`config.mk`:
```
export PLATFORM = asap7
export DESIGN_NAME = multi_seg_loader
export DESIGN_NICKNAME = d
export VERILOG_FILES = /design/src/rtl/multi_seg_loader_pkg.sv /design/src/rtl/multi_seg_loader_word_packer.sv /design/src/rtl/multi_seg_loader.sv
export SDC_FILE = /design/constraint.sdc
export NUM_CORES = 1
export LEC_CHECK = 0
export BUFFER_PORTS_ARGS = -buffer_cell BUFx2_ASAP7_75t_R
export CORE_UTILIZATION = 40
export CORNER = WC
export DETAILED_ROUTE_END_ITERATION = 12
export HOLD_SLACK_MARGIN = 5.0
export PLACE_DENSITY = 0.57
export SYNTH_ARGS = -nofsm -noshare
export SYNTH_HDL_FRONTEND = slang
export SYNTH_SLANG_ARGS = --single-unit
export TNS_END_PERCENT = 30
```
`constraint.sdc`:
```
# times in ps, capacitances in fF
create_clock -name clk -period 1920 [get_ports clk]
set_clock_uncertainty 15 [all_clocks]
set_input_delay 96 -clock clk [delete_from_list [all_inputs] [get_ports clk]]
set_output_delay 96 -clock clk [all_outputs]
set_load 1 [all_outputs]
```
`src/rtl/multi_seg_loader_pkg.sv`:
```
// multi_seg_loader_pkg: shared loader FSM encoding, control-state bundle
// and default segment base addresses.
package multi_seg_loader_pkg;

  localparam int SL_SEG_W = 3;

  localparam logic [24:0] SL_BASE_T = 25'h000_0100;
  localparam logic [24:0] SL_BASE_L = 25'h004_0000;
  localparam logic [24:0] SL_BASE_I = 25'h100_0000;

  typedef enum logic {
    SL_SIZE = 1'b0,
    SL_DATA = 1'b1
  } sl_state_e;

  typedef struct packed {
    sl_state_e             st;
    logic [SL_SEG_W-1:0]   seg;
  } sl_ctl_t;

  function automatic logic [SL_SEG_W-1:0] sl_next_seg(
    input logic [SL_SEG_W-1:0] seg,
    input int unsigned         nsegs
  );
    if (32'(seg) == nsegs - 1)
      return '0;
    return seg + SL_SEG_W'(1);
  endfunction

endpackage

```
`src/rtl/multi_seg_loader_word_packer.sv`:
```
// sl_word_packer: gathers strobed bytes MSB-first into one DATA_W word.
// clr_i drops any partial word and masks a coincident strobe.
module sl_word_packer #(
  parameter int DATA_W = 32
) (
  input  logic              clk,
  input  logic              rst,
  input  logic [7:0]        byte_i,
  input  logic              stb_i,
  input  logic              clr_i,
  output logic [DATA_W-1:0] word,
  output logic              word_valid
);

  localparam int NB = DATA_W / 8;
  localparam int IW = $clog2(NB);

  logic [IW-1:0]       idx_q;
  logic [DATA_W-9:0]   acc_q;
  logic                take;
  logic                last;

  assign take       = stb_i & ~clr_i;
  assign last       = (idx_q == IW'(NB - 1));
  assign word       = {acc_q, byte_i};
  assign word_valid = take & last;

  always_ff @(posedge clk or negedge rst) begin
    if (!rst) begin
      idx_q <= '0;
      acc_q <= '0;
    end else if (clr_i) begin
      idx_q <= '0;
      acc_q <= '0;
    end else if (take) begin
      if (last) begin
        idx_q <= '0;
        acc_q <= '0;
      end else begin
        idx_q <= idx_q + IW'(1);
        acc_q <= word[DATA_W-9:0];
      end
    end
  end

endmodule

```
`src/rtl/multi_seg_loader.sv`:
```
// multi_seg_loader: streams XMODEM payload words into per-segment memory.
// Block checkpoint/rollback is built only when SL_CHECKPOINT_EN is defined.
module multi_seg_loader
  import multi_seg_loader_pkg::*;
#(
  parameter int NUM_SEGS = 3,
  parameter int DATA_W   = 32,
  parameter int ADDR_W   = 25,
  parameter logic [NUM_SEGS*ADDR_W-1:0] BASE_ADDRS =
    {SL_BASE_I, SL_BASE_L, SL_BASE_T}
) (
  input  logic              clk,
  input  logic              rst,
  input  logic [7:0]        xmodem_data_byte,
  input  logic              xmodem_saw_valid_msg_byte,
  input  logic              xmodem_saw_valid_block,
  input  logic              xmodem_saw_invalid_block,
  input  logic              xmodem_done,
  output logic [ADDR_W-1:0] sl_addr,
  output logic [DATA_W-1:0] sl_io,
  output logic              sl_we,
  input  logic              sl_ack,
  output logic [2:0]        sl_seg,
  output logic              sl_overrun,
  output logic              sl_done
);

  localparam logic [ADDR_W-1:0] BASE0 = BASE_ADDRS[ADDR_W-1:0];
  localparam logic [ADDR_W-1:0] ONE   = ADDR_W'(1);

  function automatic logic [ADDR_W-1:0] base_of(
    input logic [SL_SEG_W-1:0] s
  );
    return BASE_ADDRS[32'(s)*ADDR_W +: ADDR_W];
  endfunction

  logic [DATA_W-1:0] word;
  logic              word_valid;
  logic              stb;

  sl_ctl_t           ctl_q, ctl_d;
  logic [ADDR_W-1:0] len_q, len_d;
  logic [ADDR_W-1:0] off_q, off_d;
  logic [ADDR_W-1:0] size_w;

  logic              we_q;
  logic [ADDR_W-1:0] addr_q;
  logic [DATA_W-1:0] io_q;
  logic              ovr_q;
  logic              done_q;

  logic              wr_req;
  logic              wr_load;
  logic              wr_lost;

  // Bytes arriving after the transfer has finished are discarded.
  assign stb = xmodem_saw_valid_msg_byte & ~done_q;

  sl_word_packer #(
    .DATA_W (DATA_W)
  ) u_packer (
    .clk        (clk),
    .rst        (rst),
    .byte_i     (xmodem_data_byte),
    .stb_i      (stb),
    .clr_i      (xmodem_saw_invalid_block),
    .word       (word),
    .word_valid (word_valid)
  );

  assign size_w = ADDR_W'(word);

`ifdef SL_CHECKPOINT_EN
  sl_ctl_t           ck_ctl_q;
  logic [ADDR_W-1:0] ck_len_q;
  logic [ADDR_W-1:0] ck_off_q;

  always_ff @(posedge clk or negedge rst) begin
    if (!rst) begin
      ck_ctl_q <= '{st: SL_SIZE, seg: '0};
      ck_len_q <= '0;
      ck_off_q <= '0;
    end else if (xmodem_saw_valid_block) begin
      ck_ctl_q <= ctl_d;
      ck_len_q <= len_d;
      ck_off_q <= off_d;
    end
  end
`else
  logic unused_vblk;
  assign unused_vblk = xmodem_saw_valid_block;
`endif

  always_comb begin
    ctl_d  = ctl_q;
    len_d  = len_q;
    off_d  = off_q;
    wr_req = 1'b0;
    if (word_valid) begin
      unique case (ctl_q.st)
        SL_SIZE: begin
          if (size_w != '0) begin
            ctl_d.st = SL_DATA;
            len_d    = size_w;
            off_d    = '0;
          end else begin
            ctl_d.seg = sl_next_seg(ctl_q.seg, NUM_SEGS);
          end
        end
        SL_DATA: begin
          wr_req = 1'b1;
          if (off_q == len_q - ONE) begin
            off_d     = '0;
            ctl_d.st  = SL_SIZE;
            ctl_d.seg = sl_next_seg(ctl_q.seg, NUM_SEGS);
          end else begin
            off_d = off_q + ONE;
          end
        end
      endcase
    end
`ifdef SL_CHECKPOINT_EN
    if (xmodem_saw_invalid_block) begin
      ctl_d = ck_ctl_q;
      len_d = ck_len_q;
      off_d = ck_off_q;
    end
`endif
  end

  // A word may load when the slot is empty or being freed this cycle.
  assign wr_load = wr_req & (~we_q | sl_ack);
  assign wr_lost = wr_req & we_q & ~sl_ack;

  always_ff @(posedge clk or negedge rst) begin
    if (!rst) begin
      ctl_q  <= '{st: SL_SIZE, seg: '0};
      len_q  <= '0;
      off_q  <= '0;
      we_q   <= 1'b0;
      addr_q <= BASE0;
      io_q   <= '0;
      ovr_q  <= 1'b0;
      done_q <= 1'b0;
    end else begin
      ctl_q <= ctl_d;
      len_q <= len_d;
      off_q <= off_d;
      if (wr_load) begin
        we_q   <= 1'b1;
        addr_q <= base_of(ctl_q.seg) + off_q;
        io_q   <= word;
      end else if (sl_ack) begin
        we_q <= 1'b0;
      end
      if (wr_lost)
        ovr_q <= 1'b1;
      if (xmodem_done)
        done_q <= 1'b1;
    end
  end

  assign sl_addr    = addr_q;
  assign sl_io      = io_q;
  assign sl_we      = we_q;
  assign sl_seg     = ctl_q.seg;
  assign sl_overrun = ovr_q;
  assign sl_done    = done_q;

endmodule

```
Yosys cells after proc, flatten, opt, wreduce, memory -nomap -nowiden
Index checks and enable logic that the tools add are counted.
{ "totals": {"inputBits": 15, "word_cells": 69, "regBits": 140} }
{ "classes": {"reduce_logical": 6, "add_sub_neg": 5, "muxes": 27, "shift": 1, "n_eq_ne": 6, "n_mul": 1, "n_bitwise": 12} }
{ "ops": {"columns": ["operator", "count"], "rows": [
  ["$shiftx 75x9->25 const A", 1],
  ["$mux 24", 3],
  ["$mux 25", 2],
  ["$pmux 25 s2", 1],
  ["$add 25x1->25 const B", 1],
  ["$add 25x25->25", 1],
  ["$eq 25x25->1", 1],
  ["$reduce_bool 25->1", 1],
  ["$sub 25x1->25 const B", 1],
  ["$mux 1", 12],
  ["$mux 3", 4],
  ["$mul 3x5->8 const B", 1],
  ["$pmux 4 s2", 1],
  ["$and 1x1->1", 6],
  ["$mux 2", 3],
  ["$reduce_and 3->1", 2],
  ["$not 1->1", 5],
  ["$mux 4", 1],
  ["$ne 2x2->1 const B", 2],
  ["$reduce_bool 2->1", 2],
  ["$add 3x1->3 const B", 1],
  ["$eq 3x2->1 const B", 1],
  ["$add 2x1->2 const B", 1],
  ["$eq 2x2->1 const B", 1],
  ["3 further kinds", 3]
]} }

Logic depth before layout (Yosys ltp)
Gate-level depths: netlist of run 1.
{ "logic_depth": {"depth_word": 8, "mapped_depth": 11, "depth_no_buf": 8} }

By module
A second synthesis of run 1 with hierarchy kept.
{ "unflattened": {"hier_cells": 794, "hier_area_um2": 114.322} }
{ "by_module_without_submodules": {"columns": ["module", "instances", "area_each_um2", "cells_per_inst"], "rows": [
  ["multi_seg_loader", 1, 94.041, 645],
  ["sl_word_packer", 1, 20.281, 149]
]} }

Worst setup path after synthesis of run 1
Ideal clock, no wire load.
{ "synth_path": {"kind": "register to register", "start": "reg len_q[3]", "end": "reg ctl_q (netlist bit sl_seg[2])", "period_less_slack_ps": 648.7, "path_stages_with_launch": 10, "setup_time_ps": 38.3, "required_ps": 1866.7, "t_arrival_ps": 595.4, "path_slack_ps": 1271.3, "n_path_buf": 1, "cell_sequence": "DFFASRHQNx1 AND5x2 AND4x1 BUFx2 XNOR2x2 AO221x1 OR5x1 OA31x2 OR4x1 XNOR2x1"} }
{ "synth_via": {"elab_chain_cells": 4} }
{ "synth_rtl": {"columns": ["item", "line_no", "source"], "rows": [
  ["start, declared", "multi_seg_loader.sv:42", "logic [ADDR_W-1:0] len_q, len_d;"],
  ["start signal, assigned", "multi_seg_loader.sv:147", "len_q <= len_d;"],
  ["$sub 25x1->25", "multi_seg_loader.sv:112", "if (off_q == len_q - ONE) begin"],
  ["$eq 25x25->1", "multi_seg_loader.sv:112", null],
  ["$ne 2x1->1 (no line)", null, null],
  ["$reduce_and 3->1 (no line)", null, null],
  ["end signal, assigned", "multi_seg_loader.sv:137", "ctl_q <= '{st: SL_SIZE, seg: '0};"],
  ["end signal, assigned", "multi_seg_loader.sv:146", "ctl_q <= ctl_d;"],
  ["end, declared", "multi_seg_loader.sv:41", "sl_ctl_t ctl_q, ctl_d;"]
]} }
No other way between the ends.
A chain may end at the register's enable or synchronous reset.

Final worst setup path of run 1
{ "layout_path": {"start": "reg len_q[1]", "end": "reg off_q[23]"} }
{ "layout_via": {"elab_chain_cells": 4} }
{ "layout_rtl": {"columns": ["item", "line_no", "source"], "rows": [
  ["$sub 25x1->25", "multi_seg_loader.sv:112", null],
  ["$eq 25x25->1", "multi_seg_loader.sv:112", null],
  ["$mux 25", "multi_seg_loader.sv:112", null],
  ["$pmux 25 s2", "multi_seg_loader.sv:100", "unique case (ctl_q.st)"],
  ["end signal, assigned", "multi_seg_loader.sv:139", "off_q <= '0;"],
  ["end signal, assigned", "multi_seg_loader.sv:148", "off_q <= off_d;"],
  ["end, declared", "multi_seg_loader.sv:43", "logic [ADDR_W-1:0] off_q, off_d;"]
]} }
No other way between the ends.

==> results.yml, run 1 <==
outcome:
  status: "completed"
sta:
  setup_violations: 0
  fin_crit_sh: 0.381
  min_period_ps: 731
  tns_ps: 0
  worst_slew_pin_slew_ps: 246
  rsz0062_at_grt: "no"
  finalHoldViolCount: 0
  slew_violations: 0
  fmax_ghz: 1.37
  slew_headroom: 0.232
detailed_routing:
  wl_per_cell_um: 2.07
  route.detailed.drc: 0
  antenna_left: 0
  wl_mm: 2.25
  drtPass1Iterations: 4
  drtIter0Drc: 185
  vias_per_cell: 6.68
  vias: 7278
critical_path:
  worstPathRequired_ps: 2020
  cp-start-kind: "flop"
  crit_type: "reg -> reg"
  setup.worst_path.start: "len_q[1]"
  rr_startpoint: "len_q[1]"
  cp_max_fo: 24
  worst-endpoint-arrival_ps: 831
  critPathCaptureType: "flop"
global_routing:
  grt_pass1_wl_mm: 3.52
  track_usage: 0.0806
  grt-ovfl-total: 0
  grt_max_degree: 80
  grt_pass1_vias: 6558
pwr:
  cell_internal_pwr_uw: 82.5
  power_frac_seq: 0.378
  comb_power_share: 0.061
  pwr-share-clk: 0.561
  p_sw_uw: 34.9
  pwr_density_cell_nw_per_um2: 905
  netSwitchingFraction: 0.293
  power_uw: 119
  p_leak_nw: 1570
  ir_worst_vdd_mv: 0.502
yosys:
  ys_warn_count: 1
  syn_inst: 742
  yosysTopAreaCellShare: 0.473
  synthAdderAreaFrac: 0
  synthXorXnorAreaFrac: 0.0845
  avgSynthCellArea_um2: 0.151
  netlist_area_um2: 112
  yosysSeqAreaShare: 0.473
  synth_comb_area_leader: "simple AND/OR/NAND/NOR gates"
  yosys-top-cells-area: "DFFASRHQNx1 47%, XNOR2x2 5.7%, NAND2x1 4.5%, INVx1 3.6%, OA21x2 3.5%"
  async_flop_share: 1.00
  synth.largest_area_cell: "DFFASRHQNx1"
  yosys_most_used_dff: "DFFASRHQNx1"
  ys_ff_latch: 140
  synth_compound_area_frac: 0.153
  synthTopCellsByCount: "140 x DFFASRHQNx1, 92 x INVx1, 58 x NAND2x1, 44 x AND2x2, 42 x BUFx2"
  yosys.area_share.simple: 0.218
  synth.distinct_cells: 36
  yosysMostFrequentCell: "DFFASRHQNx1"
clock_tree:
  clockBufferDepth: 2
  cts-buffers-inserted: 17
  cts.sinks: 140
  tritoncts: "done"
  cts.htree.levels: 4
  cts-root-buf: "BUFx4"
  clk_pin_slew_ps: 27
  clock_latency_ps: 127
floorplan:
  die_w_um: 18.7
  coreArea_um2: 275
  fp.dieArea_um2: 351
  die_h_um: 18.7
  fp-row-count: 61
  boundaryPins: 78
  initial_core_util: 0.408
layout:
  layout.nets: 969
  drive_gt1_frac: 0.327
  antenna_cells: 0
  fillers: 1488
  syn_to_final_growth_pct: 17.3
  final_area_um2: 132
min_path:
  min_path_type: "in -> reg"
  hp-start: "xmodem_saw_invalid_block"
placed_design:
  dpl_cell_area_um2: 124
  portBuffers: 76
  dp_hpwl_mm: 1.56
  gp_congestion: 0.568
flow_run:
  drv_cap: 0
flip-flops by register name, summed over array words and instances, names as in the netlist:
register	flops
len_q	25
off_q	25
sl_io	32
u_packer.idx_q	2
sl_addr	25
sl_done	1
sl_overrun	1
u_packer.acc_q	24
ctl_q	1
sl_seg	3
sl_we	1
layout by cell type (no fill, tap or decap), drive strengths merged:
master	netlist	routed
TIEHI	1	140
OR4	13	13
OAI21	9	9
DFFASRHQN	140	140
OAI22	24	24
AO22	3	3
AO21	41	41
AOI21	24	24
AND2	56	56
OR2	14	14
NAND3	3	3
AND3	34	34
NOR3	3	3
CKINVDC	0	4
OR3	22	22
NAND2	58	58
OA31	2	2
AO32	1	1
XNOR2	41	41
AO221	2	2
OA211	3	3
OA21	39	39
AOI211	4	4
NOR2	18	18
AND4	17	17
INV	92	100
BUF	47	121
OR5	11	11
AND5	2	2
XOR2	18	18
cell families (layout without fill, tap and decap cells):
| logic type | count (synthesis) | after routing |
|---|---|---|
| AO/OA/AOI/OAI | 152 | 152 |
| XOR/XNOR | 59 | 59 |
| buffers and inverters | 139 | 225 |
| flip-flops | 140 | 140 |
| other | 1 | 140 |
| AND/OR/NAND/NOR | 251 | 251 |
layout make-up:
cell class / instances / area, um2 / area share
Sequential cell: 140 / 53.1 / 0.404
Multi-Input combinational cell: 462 / 51.2 / 0.389
Timing Repair Buffer: 101 / 7.58 / 0.0576
Tie cell: 140 / 6.12 / 0.0466
Inverter: 92 / 4.02 / 0.0306
Clock buffer: 20 / 3.92 / 0.0298
Tap cell: 122 / 3.56 / 0.0270
Clock inverter: 12 / 2.08 / 0.0159
repair_timing:
item | CTS | global route
setup buffers | 0 | 0
hold buffers | 17 | 1
hold endpoints to repair | 80 | 1
critical path, stage by stage, from the launching register on:
cell         delay, ps
DFFASRHQNx1        142
AND5x2              95
AND4x1              95
XNOR2x2             72
AO221x1             46
OR5x1               75
OA31x2              55
OR2x6               67
AND2x4              44
path summary, 6_finish.rpt:
check,end,slack (ps),cells after the start
worst min-delay path,u_packer.idx_q[0],15,4
worst max-delay path,off_q[23],1189,8
worst min register to register,sl_addr[14],67,1
min in group asynchronous,off_q[20],24,4
max in group asynchronous,u_packer.acc_q[16],1707,5
worst max register to register,off_q[23],1189,8
metal layers:
layer / up-vias / wire length (um) / global-route usage
M2: 4192 / 951 / 0.198
M6: 0 / 0 / 0
M4: 59 / 149 / 0.0230
M5: 0 / 58 / 0.0210
M3: 293 / 1090 / 0.155
M7: - / 0 / 0
M1: 2734 / - / -
power by group through the flow:
| stage | Sequential (mW) | Combinational [mW] | Clock (mW) |
|---|---|---|---|
| CTS | 0.0449 | 0.00730 | 0.0679 |
| global route | 0.0449 | 0.00785 | 0.0701 |
| finish | 0.0449 | 0.00732 | 0.0668 |
| detailed placement | 0.0460 | 0.00677 | 0 |
| global placement | 0.0460 | 0.00675 | 0 |
| floorplan | 0.0460 | 0.00403 | 0 |
stage by stage:
step / worst slack [ps] / hold slack [ps] / utilization / cells
CTS: 1196 / 8.13 / 0.478 / 1088
global placement: 1203 / 64.9 / 0.452 / 1039
finish: 1189 / 14.5 / 0.479 / 1089
global route: 1171 / 7.78 / 0.479 / 1089
floorplan: 1271 / 38.2 / - / 881
detailed placement: 1200 / 65.6 / 0.452 / 1039
No activity file was read; power rests on OpenSTA's default activity.
==> run 2: changes to the inputs <==
==> constraint.sdc (replaced) <==
# times in ps, capacitances in fF
create_clock -name clk -period 730 [get_ports clk]
set_clock_uncertainty 15 [all_clocks]
set_input_delay 36.5 -clock clk [delete_from_list [all_inputs] [get_ports clk]]
set_output_delay 36.5 -clock clk [all_outputs]
set_load 1 [all_outputs]
==> run 2 against run 1 <==
  * Sequential share of layout area fell by 1.3 points
  * First-iteration DRC count rose by 15%
  * Cell count increased by 6.1%
  * Worst setup slack got worse by 1100 ps
  * Critical endpoint is now off_q[21]
  * Largest power group unchanged
==> results.yml, run 2 (synthesized netlist as in run 1, its figures left out) <==
global_routing:
  grt_pass1_vias: 6993
  track_usage: 0.0832
  grt_max_degree: 54
  grt_pass1_wl_mm: 3.68
  grt-ovfl-total: 0
pwr:
  power_frac_seq: 0.380
  cell_internal_pwr_uw: 219
  pwr-share-clk: 0.557
  pwr_density_cell_nw_per_um2: 2280
  p_sw_uw: 88.7
  ir_worst_vdd_mv: 1.23
  comb_power_share: 0.063
  netSwitchingFraction: 0.286
  p_leak_nw: 1680
sta:
  rsz0062_at_grt: "no"
  min_period_ps: 679
  finalHoldViolCount: 0
  tns_ps: 0
  slew_violations: 0
  fin_crit_sh: 0.931
  slew_headroom: 0.203
  fmax_ghz: 1.47
  setup_violations: 0
  worst_slew_pin_slew_ps: 255
detailed_routing:
  wl_per_cell_um: 1.99
  antenna_left: 0
  drtPass1Iterations: 4
  wl_m2_um: 943
  wl_m3_mm: 1.12
  drtIter0Drc: 213
  wl_mm: 2.30
  m4_length_um: 175
  vias_per_cell: 6.58
  route.detailed.drc: 0
  vias: 7599
floorplan:
  die_w_um: 18.7
  coreArea_um2: 275
  initial_core_util: 0.408
  fp-row-count: 61
  fp.dieArea_um2: 351
  boundaryPins: 78
  die_h_um: 18.7
critical_path:
  crit_slowest_cell: "DFFASRHQNx1"
  cp_max_fo: 24
  crit_path_cell_trace: "AND5x2 > AND4x1 > XNOR2x2 > AO221x1 > OR5x1 > OA31x2 > OR2x6 > AND2x4"
  worstPathRequired_ps: 830
  reg2reg_depth: 8
  crit_type: "reg -> reg"
  worst-endpoint-arrival_ps: 780
  rrSetupSlack_ps: 51
  critPathCaptureType: "flop"
  r2r-end: "off_q[21]"
  rr_startpoint: "len_q[3]"
  cp-start-kind: "flop"
  slowest_delay_ps: 105
placed_design:
  gp_congestion: 0.572
  portBuffers: 76
  place_inst: 1068
  dp_hpwl_mm: 1.63
layout:
  final_cell_mix: "160 x BUFx2, 140 x DFFASRHQNx1, 140 x TIEHIx1, 92 x INVx1, 58 x NAND2x1"
  drive_gt1_frac: 0.370
  final_common_cell: "BUFx2"
  antenna_cells: 0
  layout.nets: 1036
  syn_to_final_growth_pct: 21.1
  largest_register_ffs: 32
  final_cells: 1155
clock_tree:
  tritoncts: "done"
  clockBufferDepth: 2
  clk_pin_slew_ps: 25
  cts.sinks: 140
  clock_latency_ps: 126
  cts.htree.levels: 4
  cts-root-buf: "BUFx4"
  cts-buffers-inserted: 17
min_path:
  hp-start: "xmodem_saw_invalid_block"
  min_path_type: "in -> reg"
  hold_depth: 6
  whs_endpoint: "u_packer.idx_q[1]"
outcome:
  status: "completed"
flow_run:
  drv_cap: 0
## run 2: cell count changes in the layout (fill, tap and decap cells not counted), sizes merged
cell / change
BUF: +68
CKINVDC: -3
INV: +1
## run 2: what timing repair did
item / 4_1_cts / 5_1_grt
endpoints found under the hold margin: 85 / 0
setup buffers: 0 / 0
hold buffers: 56 / 0
## run 2: worst max path at each step
stage	from	to	slack [ps]	cells after the start
6_report	len_q[3]	off_q[21]	51	8
5_1_grt	len_q[3]	off_q[21]	36	8
4_1_cts	len_q[2]	sl_seg[2]	53	9
3_5_place_dp	len_q[2]	sl_seg[2]	61	9
3_3_place_gp	len_q[2]	sl_seg[2]	59	9
2_1_floorplan	len_q[3]	sl_seg[2]	81	9
## run 2: worst max-delay path, delay by kind of cell (launching register included)
kind / cells / cell delay [ps]
simple gates: 5 / 370
flops: 1 / 105
compound gates: 2 / 99
xor+xnor: 1 / 71
## run 2: area by class of cell
| cell class | count | area, um2 |
|---|---|---|
| clock buffer | 21 | 4.05 |
| clock inverter | 10 | 1.18 |
| fill | 1465 | 139 |
| inverter | 92 | 4.02 |
| multi-input combinational | 462 | 51.2 |
| sequential | 140 | 53.1 |
| tap | 122 | 3.56 |
| tie | 140 | 6.12 |
| timing repair buffer | 168 | 12.6 |
## run 2: power by group through the flow
stage | Clock, mW | Combinational (mW) | Sequential (mW)
after floorplan | 0 | 0.00883 | 0.120
after global placement | 0 | 0.0159 | 0.121
after detailed placement | 0 | 0.0160 | 0.121
after CTS | 0.175 | 0.0195 | 0.118
after global routing | 0.181 | 0.0210 | 0.118
final | 0.173 | 0.0196 | 0.118
## run 2: per-layer routing
layer / GRT usage / share of wire / vias up
M7: 0 / 0 / -
M6: 0 / 0 / 0
M5: 0.0222 / 0.029 / 0
M4: 0.0258 / 0.076 / 69
M3: 0.163 / 0.48 / 356
M2: 0.198 / 0.41 / 4307
M1: - / - / 2867
## run 2: per-stage QoR
stage                     setup slack [ps]  cell area (um2)  hold slack [ps]  total power, mW  utilization
after floorplan                       81.3              118            -21.3            0.129            -
after detailed placement              60.8              126             45.2            0.137        0.460
after global routing                  35.6              136             7.45            0.320        0.494
after global placement                59.5              126             44.7            0.136        0.460
after CTS                             52.8              136             5.39            0.312        0.494
final                                 50.7              136             12.1            0.310        0.494
